$ cat src/rtl/mul_arbiter_pkg.sv
`default_nettype none
// ============================================================================
// Module  : mul_arbiter_pkg
// Brief   : Shared sizing and operand-packing helpers for the multiplier
//           arbiter and for pipeline blocks that drive it.
// Revision: 1.0
// ============================================================================
package mul_arbiter_pkg;

    // Tag width never collapses to zero, even for a single client.
    function automatic int tag_width(input int n);
        return (n > 1) ? $clog2(n) : 1;
    endfunction

    // LSB position of client k's operand inside a flat packed bus.
    function automatic int slice_base(input int k, input int w);
        return k * w;
    endfunction

endpackage
`default_nettype wire

$ cat src/rtl/mul_pipe.sv
`default_nettype none
// ============================================================================
// Module  : mul_pipe
// Brief   : Registered signed multiplier with a matching valid/tag shift line:
//           operand register followed by LATENCY product stages.
// Revision: 1.0
// ============================================================================
module mul_pipe #(
    parameter int DATA_WIDTH = 16,
    parameter int TAG_WIDTH  = 1,
    parameter int LATENCY    = 2
) (
    input  logic                          clk,
    input  logic                          reset,
    input  logic                          in_valid,
    input  logic [TAG_WIDTH-1:0]          in_tag,
    input  logic signed [DATA_WIDTH-1:0]  in_a,
    input  logic signed [DATA_WIDTH-1:0]  in_b,
    output logic                          out_valid,
    output logic [TAG_WIDTH-1:0]          out_tag,
    output logic signed [2*DATA_WIDTH-1:0] out_p
);

    logic                          op_valid_q, op_valid_d;
    logic [TAG_WIDTH-1:0]          op_tag_q, op_tag_d;
    logic signed [DATA_WIDTH-1:0]  op_a_q, op_a_d;
    logic signed [DATA_WIDTH-1:0]  op_b_q, op_b_d;

    logic [LATENCY-1:0]            vld_q, vld_d;
    logic [TAG_WIDTH-1:0]          tag_q  [LATENCY];
    logic [TAG_WIDTH-1:0]          tag_d  [LATENCY];
    logic signed [2*DATA_WIDTH-1:0] prod_q [LATENCY];
    logic signed [2*DATA_WIDTH-1:0] prod_d [LATENCY];

    logic signed [2*DATA_WIDTH-1:0] a_ext, b_ext;

    // Sign-extend before multiplying so the full-precision product is kept.
    assign a_ext = {{DATA_WIDTH{op_a_q[DATA_WIDTH-1]}}, op_a_q};
    assign b_ext = {{DATA_WIDTH{op_b_q[DATA_WIDTH-1]}}, op_b_q};

    always_comb begin
        op_valid_d = in_valid;
        op_tag_d   = in_tag;
        op_a_d     = in_a;
        op_b_d     = in_b;
        vld_d      = '0;
        vld_d[0]   = op_valid_q;
        tag_d[0]   = op_tag_q;
        prod_d[0]  = a_ext * b_ext;
        for (int s = 1; s < LATENCY; s++) begin
            vld_d[s]  = vld_q[s-1];
            tag_d[s]  = tag_q[s-1];
            prod_d[s] = prod_q[s-1];
        end
    end

    always_ff @(posedge clk) begin
        if (!reset) begin
            op_valid_q <= 1'b0;
            vld_q      <= '0;
        end else begin
            op_valid_q <= op_valid_d;
            vld_q      <= vld_d;
        end
    end

    // Datapath registers carry no reset; only the valid line gates them.
    always_ff @(posedge clk) begin
        op_tag_q <= op_tag_d;
        op_a_q   <= op_a_d;
        op_b_q   <= op_b_d;
        for (int s = 0; s < LATENCY; s++) begin
            tag_q[s]  <= tag_d[s];
            prod_q[s] <= prod_d[s];
        end
    end

    assign out_valid = vld_q[LATENCY-1];
    assign out_tag   = tag_q[LATENCY-1];
    assign out_p     = prod_q[LATENCY-1];

endmodule
`default_nettype wire

$ cat src/rtl/mul_arbiter.sv
`default_nettype none
// ============================================================================
// Module  : mul_arbiter
// Brief   : Round-robin request/grant arbiter sharing one pipelined signed
//           multiplier; results return tagged to the issuing client.
// Revision: 1.0
// ============================================================================
module mul_arbiter
    import mul_arbiter_pkg::*;
#(
    parameter int N_CLIENTS   = 2,
    parameter int DATA_WIDTH  = 16,
    parameter int MUL_LATENCY = 2
) (
    input  logic                            clk,
    input  logic                            reset,
    input  logic [N_CLIENTS-1:0]            req,
    input  logic [N_CLIENTS*DATA_WIDTH-1:0] a_flat,
    input  logic [N_CLIENTS*DATA_WIDTH-1:0] b_flat,
    output logic [N_CLIENTS-1:0]            grant,
    output logic [2*DATA_WIDTH-1:0]         result,
    output logic [N_CLIENTS-1:0]            done,
    output logic                            busy
);

    localparam int c_tag_w = tag_width(N_CLIENTS);

    logic [c_tag_w-1:0]             ptr_q, ptr_d;
    logic [N_CLIENTS-1:0]           outstanding_q, outstanding_d;
    logic [N_CLIENTS-1:0]           grant_q, grant_d;
    logic [N_CLIENTS-1:0]           done_q, done_d;
    logic [2*DATA_WIDTH-1:0]        result_q, result_d;

    logic [N_CLIENTS-1:0]           eligible;
    logic                           found;
    logic [c_tag_w-1:0]             sel;
    int                             idx;
    logic signed [DATA_WIDTH-1:0]   sel_a, sel_b;

    logic                           pipe_valid;
    logic [c_tag_w-1:0]             pipe_tag;
    logic signed [2*DATA_WIDTH-1:0] pipe_p;

    // A client with a product in flight is masked, so a held req never double-issues.
    assign eligible = req & ~outstanding_q;

    always_comb begin
        found = 1'b0;
        sel   = '0;
        idx   = 0;
        for (int i = 0; i < N_CLIENTS; i++) begin
            idx = int'(ptr_q) + i;
            if (idx >= N_CLIENTS) begin
                idx = idx - N_CLIENTS;
            end
            if (!found && eligible[idx]) begin
                found = 1'b1;
                sel   = c_tag_w'(idx);
            end
        end
    end

    assign sel_a = a_flat[slice_base(int'(sel), DATA_WIDTH) +: DATA_WIDTH];
    assign sel_b = b_flat[slice_base(int'(sel), DATA_WIDTH) +: DATA_WIDTH];

    mul_pipe #(
        .DATA_WIDTH (DATA_WIDTH),
        .TAG_WIDTH  (c_tag_w),
        .LATENCY    (MUL_LATENCY)
    ) u_mul_pipe (
        .clk       (clk),
        .reset     (reset),
        .in_valid  (found),
        .in_tag    (sel),
        .in_a      (sel_a),
        .in_b      (sel_b),
        .out_valid (pipe_valid),
        .out_tag   (pipe_tag),
        .out_p     (pipe_p)
    );

    always_comb begin
        ptr_d         = ptr_q;
        outstanding_d = outstanding_q;
        grant_d       = '0;
        done_d        = '0;
        result_d      = result_q;
        if (pipe_valid) begin
            outstanding_d[pipe_tag] = 1'b0;
            done_d[pipe_tag]        = 1'b1;
            result_d                = pipe_p;
        end
        if (found) begin
            outstanding_d[sel] = 1'b1;
            grant_d[sel]       = 1'b1;
            if (int'(sel) == N_CLIENTS - 1) begin
                ptr_d = '0;
            end else begin
                ptr_d = sel + 1'b1;
            end
        end
    end

    always_ff @(posedge clk) begin
        if (!reset) begin
            ptr_q         <= '0;
            outstanding_q <= '0;
            grant_q       <= '0;
            done_q        <= '0;
            result_q      <= '0;
        end else begin
            ptr_q         <= ptr_d;
            outstanding_q <= outstanding_d;
            grant_q       <= grant_d;
            done_q        <= done_d;
            result_q      <= result_d;
        end
    end

    assign grant  = grant_q;
    assign done   = done_q;
    assign result = result_q;
    assign busy   = |outstanding_q;

endmodule
`default_nettype wire

$ cat config.mk
export PLATFORM = asap7
export DESIGN_NAME = mul_arbiter
export DESIGN_NICKNAME = d
export VERILOG_FILES = /design/src/rtl/mul_arbiter_pkg.sv /design/src/rtl/mul_pipe.sv /design/src/rtl/mul_arbiter.sv
export SDC_FILE = /design/constraint.sdc
export NUM_CORES = 1
export LEC_CHECK = 0
export ABC_AREA = 1
export BUFFER_PORTS_ARGS = -buffer_cell BUFx2_ASAP7_75t_R
export CORE_ASPECT_RATIO = 0.6
export CORE_MARGIN = 1
export CORE_UTILIZATION = 60
export CORNER = BC
export CTS_BUF_LIST = BUFx4_ASAP7_75t_R BUFx8_ASAP7_75t_R
export CTS_CLUSTER_SIZE = 40
export DETAILED_ROUTE_END_ITERATION = 10
export PLACE_DENSITY = 0.81
export SYNTH_ARGS = -nofsm -noshare
export SYNTH_HDL_FRONTEND = slang
export SYNTH_SLANG_ARGS = --single-unit
$ cat constraint.sdc
# times in ps, capacitances in fF
create_clock -name clk -period 740 [get_ports clk]
set_input_delay 74 -clock clk [delete_from_list [all_inputs] [get_ports clk]]
set_output_delay 74 -clock clk [all_outputs]
set_load 1 [all_outputs]
# ---- After elaboration in Yosys (flattened, before gate mapping)
# Memory sizes are Yosys's and may differ from the RTL's. A register that Yosys moved wholly into a read port is not among the register bits.
# Index checks and enable logic that the tools add are counted.
dict set report totals {
  mem_bits_rw 66
  wordCells 58
  output_inout_bits 37
  register_bits 43
  n_memories 2
}
dict set report op_classes {
  multipliers 1
  reduce_logical 8
  magnitude_cmp 8
  shifts 2
  add_sub_neg 4
  mux 19
  n_bitwise 5
}
# name depth width rd rd_clocked_by_memory_dff write_ports line
set memory_table {}
lappend memory_table {u_mul_pipe.prod_q 2 32 2 1 2 mul_pipe.sv:32} ;# logic signed [2*DATA_WIDTH-1:0] prod_q [LATENCY];
lappend memory_table {u_mul_pipe.tag_q 2 1 2 0 2 mul_pipe.sv:30} ;# logic [TAG_WIDTH-1:0] tag_q [LATENCY];
# cell n
set ops {}
lappend ops {{$lt A32 B3 Y1 const B} 2}
lappend ops {{$mux W32} 2}
lappend ops {{$shiftx A32 B6 Y16} 2}
lappend ops {{$mul A16 B16 Y32} 1}
lappend ops {{$mux W1} 13}
lappend ops {{$and A2 B2 Y2} 2}
lappend ops {{$lt A1 B2 Y1 const B} 2}
lappend ops {{$mux W2} 2}
lappend ops {{$not A2 Y2} 2}
lappend ops {{$reduce_and A2 Y1} 2}
lappend ops {{$logic_and A1 B1 Y1} 3}
lappend ops {{$sub A1 B2 Y3 const B} 1}
lappend ops {{$sub A2 B2 Y3 const B} 1}
lappend ops {{$add A1 B1 Y2 const B} 1}
lappend ops {{$demux W1 S1} 2}
lappend ops {{$ge A1 B1 Y1 const B} 2}
lappend ops {{$ge A1 B2 Y1 const B} 1}
lappend ops {{$ge A2 B2 Y1 const B} 1}
lappend ops {{$logic_not A1 Y1} 2}
lappend ops {{$or A2 B2 Y2} 1}
lappend ops {{$reduce_or A2 Y1} 1}
lappend ops {{$add A1 B1 Y1 const B} 1}

# ---- Logic depth before layout (Yosys ltp)
# Gate-level depths: netlist (run 1).
dict set report depth {
  word_depth 15
  ltp_mapped 25
}

# ---- By module
# From an unflattened synthesis (run 1), not the netlist that was laid out.
dict set report unflattened {
  hier_cells 1873
  area_unflattened_um2 221.368
}
# module cells_per_inst n_inst area_each_um2
set by_module_without_submodules {}
lappend by_module_without_submodules {mul_pipe 1589 1 179.086}
lappend by_module_without_submodules {mul_arbiter 284 1 42.282}

# ---- Worst setup path before layout (run 1)
# Ideal clock, no wire load.
dict set report synth_path {
  path_kind {reg-to-reg}
  start {reg u_mul_pipe.op_a_q[15]}
  end {mem u_mul_pipe.prod_q[0][30] (netlist bit)}
  n_path_buf 2
  arrival_time_ps 610.8
  stages_incl_launch_ff 19
  setup_slack_ps 114.2
  period_less_slack_ps 625.8
  path_cell_list {DFFHQNx1 -> BUFx6f -> BUFx3 -> NOR2x1 -> XOR2x2 -> AO22x1 -> FAx1 -> FAx1 -> FAx1 -> INVx1 -> FAx1 -> INVx1 -> FAx1 -> XOR2x2 -> AND2x2 -> AO221x1 -> AO21x1 -> AO21x1 -> XNOR2x2}
}
# item line
set synth_lines {}
lappend synth_lines {{start, declared} mul_pipe.sv:26} ;# logic signed [DATA_WIDTH-1:0] op_a_q, op_a_d;
lappend synth_lines {{start signal, assigned} mul_pipe.sv:70} ;# op_a_q <= op_a_d;
lappend synth_lines {{end, declared} mul_pipe.sv:32}

==> results of run 1 <==
metal layers:
metal  up-vias  global-route usage  wire length, um
M7           -                   0                0
M6           0                   0                3
M5           8             0.01909               85
M4         114             0.08415              869
M3        1162              0.1971             1620
M2        7177              0.2961             1392
M1        4765                   -                -
critical path: stages, from the launching register on:
cell	delay [ps]
DFFHQNx1	80
NOR2x1	39
AND2x2	26
NOR2x1	8
OA21x2	28
XOR2x2	49
FAx1	114
INVx2	39
FAx1	45
INVx1	15
FAx1	31
INVx1	14
FAx1	52
XOR2x2	29
AND2x2	17
AO221x1	20
AO21x1	16
AO21x1	16
XNOR2x2	20
cell families (layout without fill, tap and decap cells):
| logic type | count (synthesis) | in the layout | synth area share |
|---|---|---|---|
| buffers and inverters | 580 | 666 | 0.1381 |
| flip-flops | 141 | 141 | 0.2007 |
| adder cells (fa/ha/maj) | 238 | 238 | 0.2357 |
| XOR/XNOR | 141 | 141 | 0.1107 |
| AO/OA/AOI/OAI | 218 | 218 | 0.1078 |
| AND/OR/NAND/NOR | 467 | 467 | 0.2070 |
area by class of cell:
cell class                 instances  area [um^2]  share of cell area
sequential                       141        41.12              0.1888
clock buffer                      17        2.974             0.01365
timing repair buffer             140        10.79             0.04953
inverter                         494        21.71             0.09967
multi-input combinational       1064        135.5              0.6219
tap                              104        3.033             0.01392
clock inverter                    15        2.741             0.01258
sequential cells by signal (all words and copies together), names as in the netlist:
register,count
outstanding_q,2
ptr_q,1
u_mul_pipe.vld_q,2
result,32
u_mul_pipe.op_a_q,16
u_mul_pipe.op_valid_q,1
u_mul_pipe.op_tag_q,1
done,2
u_mul_pipe.op_b_q,16
u_mul_pipe.tag_q,2
grant,2
u_mul_pipe.prod_q,64
final timing paths:
kind                                    startpoint  cells after the start                                to  slack [ps]
hold reg to reg   u_mul_pipe.prod_q[0][11]$_DFF_P_                      1  u_mul_pipe.prod_q[1][11]$_DFF_P_          23
setup / recovery     u_mul_pipe.op_a_q[15]$_DFF_P_                     18  u_mul_pipe.prod_q[0][30]$_DFF_P_          54
setup reg to reg     u_mul_pipe.op_a_q[15]$_DFF_P_                     18  u_mul_pipe.prod_q[0][30]$_DFF_P_          54
hold / removal    u_mul_pipe.prod_q[0][11]$_DFF_P_                      1  u_mul_pipe.prod_q[1][11]$_DFF_P_          23
synthesized netlist by cell type, types with 10 or more instances:
cell type	count
AND2x2	70
XNOR2x2	15
BUFx2	78
AOI21x1	58
OAI21x1	25
XOR2x2	122
FAx1	234
AO21x1	121
INVx1	488
NOR2x1	286
DFFHQNx1	141
NAND2x1	44
NAND3x1	10
AND3x1	41
stage by stage:
step | area, um^2 | setup slack, ps | instances | hold slack, ps | utilization
2_1_floorplan | 204.9 | 114.2 | 1785 | 28.16 | -
3_3_place_gp | 212.1 | 79.61 | 1943 | 28.20 | 0.6344
3_5_place_dp | 212.1 | 68.50 | 1943 | 28.38 | 0.6344
4_1_cts | 217.8 | 69.76 | 1975 | 22.40 | 0.6515
5_1_grt | 217.8 | 37.38 | 1975 | 22.25 | 0.6515
6_report | 217.8 | 53.59 | 1975 | 23.09 | 0.6515
==> run summary, run 1 <==
Post-detail-place hpwl -> 3485 um
Area delta synth->final -> 6.319%
Die X -> 25.86 um
Core area -> 334.3 um^2
Hold Path Class -> reg -> reg
Mapped Area -> 204.9 um^2
Fin crit period -> 686.4 ps
IO Pins -> 105
Skew-Pair Late Insertion Delay -> 62 ps
Most frequent cells in the layout -> 488 x INVx1, 286 x NOR2x1, 234 x FAx1
Htree depth -> 4
Worst setup path class -> reg -> reg
Deepest clock path buffer count -> 2
PortBufs -> 104
CTS tree -> built
Area of the die -> 421.8 um^2
Mean Syn Cell Area -> 0.1148 um^2
RSZ-0062 raised after global routing -> false
Initial DRC count -> 405
Type of destination of the critical path -> register
Crit path DAT -> 728 ps
Main synth FF type -> DFFHQNx1
Die height -> 16.31 um
Area share of the largest cell type after synthesis -> 0.2331
Drt first pass iters -> 4
Vias per Instance -> 6.697
Yosys top cell by area -> FAx1
Hold Vio Cnt, Final -> 0
Setup-failing EPs final -> 0
Register area share after synthesis -> 0.2007
Period utilization -> 0.9276
Max capacitance violation total -> 0
Hold_buf cts -> 0
Post-route ant nets -> 0
Resize count post-CTS -> 0
Seq cells post-synth -> 141
Slew @ Worst Pin -> 198.0 ps
Worst EP required -> 782 ps
Fin Setup TNS -> 0 ps
GRT overflow -> 0
Fill cell count -> 1664
Largest net degree at the start of global routing -> 36
CP max FO -> 10
Layout cell share with drive strength beyond 1 -> 0.2154
Core Rows -> 52
Root Buffer -> BUFx8
Status -> finished, final reports clean
Avg WL per Cell -> 2.011 um
Post-route DRC -> 0
Vias -> 13230
Worst-path clk slew -> 16 ps
Most common cell after layout, fill and taps aside -> INVx1
Routability Congestion -> 0.6689
Asr flop ratio synth -> 0
Setup Skew -> 14.62 ps
Tot GR Track Use -> 0.1201
Antenna Cells -> 0
Startpoint Class -> register
Syn_nets -> 2087
Leading post-synthesis cells by cell area -> FAx1 23%, DFFHQNx1 20%, NOR2x1 12%
Slew HR -> 0.3813
Nets -> 2160
Synthesized instance count -> 1785
CTS Sinks -> 141
Vias in the first global route -> 12980
Setup Fix Bufs, Post-CTS -> 0
Routed wire length -> 3971 um
Ys Warns -> 1
Max-slew violation count -> 0
Synth unique cells -> 34
Global-route wire length before repair -> 6469 um
Starting Density -> 0.6128
Max Fclk -> 1457 MHz
Total CTS buffers -> 17
Power of run 1 is left out: the tool's default activity adds up to more than one toggle a clock period on the data nets, which glitch-free logic cannot reach.
==> run 2: changes to the inputs <==
CORE_UTILIZATION = 55   (was 60)
PLACE_DENSITY = 0.75   (was 0.81)
==> run summary, run 2 (same netlist as run 1, synthesis figures left out) <==
Status -> finished, final reports clean
Drt first pass iters -> 4
Vias -> 13130
CP startpoint -> u_mul_pipe.op_a_q[15]$_DFF_P_
CP max FO -> 11
Most frequent cells in the layout -> 488 x INVx1, 286 x NOR2x1, 234 x FAx1
Slew @ Worst Pin -> 173.7 ps
Hold Vio Cnt, Final -> 0
CP max stage cell -> FAx1
Final worst setup slack -> 78.53 ps
Root Buffer -> BUFx8
Skew-Pair Late Insertion Delay -> 52 ps
Resize count post-CTS -> 0
Initial DRC count -> 393
Slew HR -> 0.4572
RSZ-0062 raised after global routing -> false
Post-detail-place hpwl -> 3450 um
CTS tree -> built
Hold Path Class -> reg -> reg
Starting Density -> 0.5554
Total CTS buffers -> 17
Worst path top cell family by delay -> adder cells
Core Rows -> 55
Post-route ant nets -> 0
Largest reg by FF count -> u_mul_pipe.prod_q
Routability Congestion -> 0.6363
Setup Skew -> 4.059 ps
Min-delay src -> u_mul_pipe.prod_q[0][0]$_DFF_P_
Max reg flops -> 64
Max incr delay on CP -> 112 ps
Largest net degree at the start of global routing -> 36
Vias in the first global route -> 12550
PortBufs -> 104
GRT overflow -> 0
Antenna Cells -> 0
Deepest clock path buffer count -> 2
Max-slew violation count -> 0
Worst-path clk slew -> 15 ps
Routed wire length -> 3940 um
Post-route DRC -> 0
Fin Setup TNS -> 0 ps
Startpoint Class -> register
Fin crit period -> 661.5 ps
Area of the die -> 456.2 um^2
Most common cell after layout, fill and taps aside -> INVx1
Die X -> 26.92 um
Fill cell count -> 1914
Worst EP required -> 786 ps
Crit path DAT -> 707 ps
CTS Sinks -> 141
IO Pins -> 105
Worst path cell trace -> NOR2x1 > AND2x2 > NOR2x1 > OA21x2 > XOR2x2 > FAx1 > INVx2 > FAx1 > INVx1 > FAx1 > INVx1 > FAx1 > XOR2x2 > AND2x2 > AO221x1 > AO21x1 > AO21x1 > XNOR2x2
Setup-failing EPs final -> 0
Layout cell share with drive strength beyond 1 -> 0.2154
Area delta synth->final -> 6.561%
Type of destination of the critical path -> register
Vias per Instance -> 6.625
Tot GR Track Use -> 0.1094
Period utilization -> 0.8939
Global-route wire length before repair -> 6368 um
Number of buffers and inverters on the critical path -> 3
Hold_buf cts -> 0
Htree depth -> 4
Avg WL per Cell -> 1.989 um
Top cell by count, worst path -> FAx1
Core area -> 368.9 um^2
Worst setup path class -> reg -> reg
Max capacitance violation total -> 0
Placement Setup Slack -> 69.65 ps
Die height -> 16.95 um
Nets -> 2160
Max Fclk -> 1512 MHz
Worst r2r src -> u_mul_pipe.op_a_q[15]$_DFF_P_
Setup Fix Bufs, Post-CTS -> 0
## run 2: per-layer routing
metal  global-route usage  routed length (um)  vias to the layer above
M1                      -                   -                     4769
M2                 0.2779                1457                     7145
M3                 0.1766                1574                     1107
M4                0.07442                 835                       94
M5                0.01496                  66                       10
M6                      0                   6                        0
M7                      0                   0                        -
## run 2: final timing paths
kind | cells after the start | slack, ps | endpoint
setup reg to reg | 18 | 79 | u_mul_pipe.prod_q[0][30]$_DFF_P_
hold reg to reg | 1 | 24 | u_mul_pipe.prod_q[1][0]$_DFF_P_
hold / removal | 1 | 24 | u_mul_pipe.prod_q[1][0]$_DFF_P_
setup / recovery | 18 | 79 | u_mul_pipe.prod_q[0][30]$_DFF_P_
## run 2: worst reg2reg max path, delay by kind of cell (launching register included)
kind                       cells  stage delay [ps]
AOI/OAI and AO/OA              4               80
adders and majority gates      4              246
DFF                            1               72
and+or+nand+nor                4               89
xor gates and xnor gates       3               99
buffers and inverters          3               69
## run 2: metrics by stage
step           cell area (um^2)    util  instances  hold slack [ps]
6_report                  218.3  0.5919       1981            23.96
2_1_floorplan             204.9       -       1785            28.16
3_3_place_gp              212.2  0.5753       1949            28.24
5_1_grt                   218.3  0.5919       1981            25.28
4_1_cts                   218.3  0.5919       1981            23.41
3_5_place_dp              212.2  0.5753       1949            28.38
## run 2: cell type report
cell class / count / area (um^2) / share of cell area
multi-input combinational: 1064 / 135.5 / 0.6205
sequential: 141 / 41.12 / 0.1883
inverter: 494 / 21.71 / 0.09944
timing repair buffer: 140 / 10.73 / 0.04915
tap: 110 / 3.208 / 0.01469
clock inverter: 15 / 3.120 / 0.01429
clock buffer: 17 / 2.974 / 0.01362
Power of run 2 is left out for the same reason.
==> run 3: changes to the inputs <==
BUFFER_PORTS_ARGS = default   (was -buffer_cell BUFx2_ASAP7_75t_R)
DONT_BUFFER_PORTS = 1   (was default)
PLACE_DENSITY = 0.73   (was 0.75)
==> run summary, run 3 (same netlist as run 1, synthesis figures left out) <==
Root Buffer -> BUFx8
Fin Setup TNS -> 0 ps
PortBufs -> 0
Avg WL per Cell -> 2.103 um
CTS Sinks -> 141
Area of the multi-input gates -> 135.5 um^2
CP max stage cell -> FAx1
RSZ-0062 raised after global routing -> false
Tot GR Track Use -> 0.1095
Hold Path Class -> in -> reg
Post-route ant nets -> 0
GRT overflow -> 0
Htree depth -> 4
Hold Path Cell Cnt -> 1
GR Util M4 -> 0.07685
Vias -> 12750
Largest net degree at the start of global routing -> 36
Post-route DRC -> 0
Max reg flops -> 64
Core Rows -> 55
Max Fclk -> 1509 MHz
Setup Fix Bufs, Post-CTS -> 0
Drt first pass iters -> 4
Core area -> 368.9 um^2
Number of buffers and inverters on the critical path -> 5
Global-route wire length before repair -> 6325 um
Fill cell count -> 1882
Top cell by count, worst path -> FAx1
Slew @ Worst Pin -> 179.2 ps
Most used routing layer -> M2
Nets -> 2056
Skew-Pair Late Insertion Delay -> 54 ps
Status -> finished, final reports clean
Initial DRC count -> 355
Type of destination of the critical path -> register
Vias per Instance -> 6.799
Register Area -> 41.12 um^2
Hold path endpoint -> grant[1]$_SDFF_PN0_
Routed wire length -> 3943 um
Post-detail-place hpwl -> 3443 um
Startpoint Class -> register
Setup Skew -> 6.402 ps
Hold Vio Cnt, Final -> 0
M2 usage -> 0.2806
Most common cell after layout, fill and taps aside -> INVx1
FF-to-FF End -> u_mul_pipe.prod_q[0][30]$_DFF_P_
Die X -> 26.92 um
Slew HR -> 0.4400
Area delta synth->final -> 2.228%
Max capacitance violation total -> 0
CP startpoint -> u_mul_pipe.op_a_q[15]$_DFF_P_
Max incr delay on CP -> 100 ps
Worst path top cell family by delay -> adder cells
R2R Setup Slk -> 77 ps
Crit path DAT -> 706 ps
Deepest clock path buffer count -> 2
IO Pins -> 105
Worst-path clk slew -> 14 ps
Resize count post-CTS -> 0
Min-delay src -> reset
Worst setup path class -> reg -> reg
Setup-failing EPs final -> 0
CP max FO -> 10
Most frequent cells in the layout -> 488 x INVx1, 286 x NOR2x1, 234 x FAx1
Hold WS -> 19.73 ps
Period utilization -> 0.8956
Starting Density -> 0.5554
Worst r2r src -> u_mul_pipe.op_a_q[15]$_DFF_P_
Hold_buf cts -> 0
Routability Congestion -> 0.6476
Die height -> 16.95 um
Max-slew violation count -> 0
Layout cell share with drive strength beyond 1 -> 0.1683
Worst Reg-to-Reg Cells -> 19
Worst EP required -> 783 ps
CTS tree -> built
Total CTS buffers -> 17
Vias in the first global route -> 12130
Fin crit period -> 662.8 ps
Worst path cell trace -> BUFx3 > NOR2x1 > XOR2x2 > AO22x1 > FAx1 > INVx1 > FAx1 > INVx2 > FAx1 > INVx1 > FAx1 > INVx1 > FAx1 > XOR2x2 > AND2x2 > AO221x1 > AO21x1 > AO21x1 > XNOR2x2
Largest reg by FF count -> u_mul_pipe.prod_q
Grt M3 use -> 0.1717
Final Util -> 0.5678
Area of the die -> 456.2 um^2
Antenna Cells -> 0
[run 3: cell types whose count changed in the layout (fill, tap and decap cells not counted), moves of 2 or more]
cell,change
BUFx2,-104
BUFx8,+2
CKINVDCx5p33,-3
CKINVDCx8,-2
INVx4,+3
INVx8,-2
[run 3: worst max path at each step]
stage / end / slack, ps / depth (start not counted)
after floorplan: u_mul_pipe.prod_q[0][30]$_DFF_P_ / 114 / 18
after global placement: u_mul_pipe.prod_q[0][30]$_DFF_P_ / 86 / 19
after detailed placement: u_mul_pipe.prod_q[0][30]$_DFF_P_ / 75 / 19
after CTS: u_mul_pipe.prod_q[0][30]$_DFF_P_ / 71 / 19
after global routing: u_mul_pipe.prod_q[0][30]$_DFF_P_ / 57 / 19
final: u_mul_pipe.prod_q[0][30]$_DFF_P_ / 77 / 19
[run 3: routing by layer]
metal / up-vias / routed length, um
M7: - / 0
M5: 8 / 81
M1: 4561 / -
M6: 0 / 3
M3: 1123 / 1527
M2: 6941 / 1481
M4: 116 / 849
[run 3: final cells by class]
cell class                      instances  share of cell area
Multi-Input combinational cell       1064              0.6468
Tap cell                              110             0.01531
Inverter                              494              0.1037
Clock inverter                         11            0.007031
Sequential cell                       141              0.1963
Clock buffer                           19             0.01587
Timing Repair Buffer                   36             0.01504
[run 3: metrics by stage]
step	area, um^2	setup WS, ps	cells
after detailed placement	204.6	74.80	1845
after global routing	209.4	56.78	1875
after global placement	204.6	86.36	1845
after CTS	209.4	70.98	1875
final	209.4	77.23	1875
after floorplan	204.9	114.2	1785
Power of run 3 is left out for the same reason.
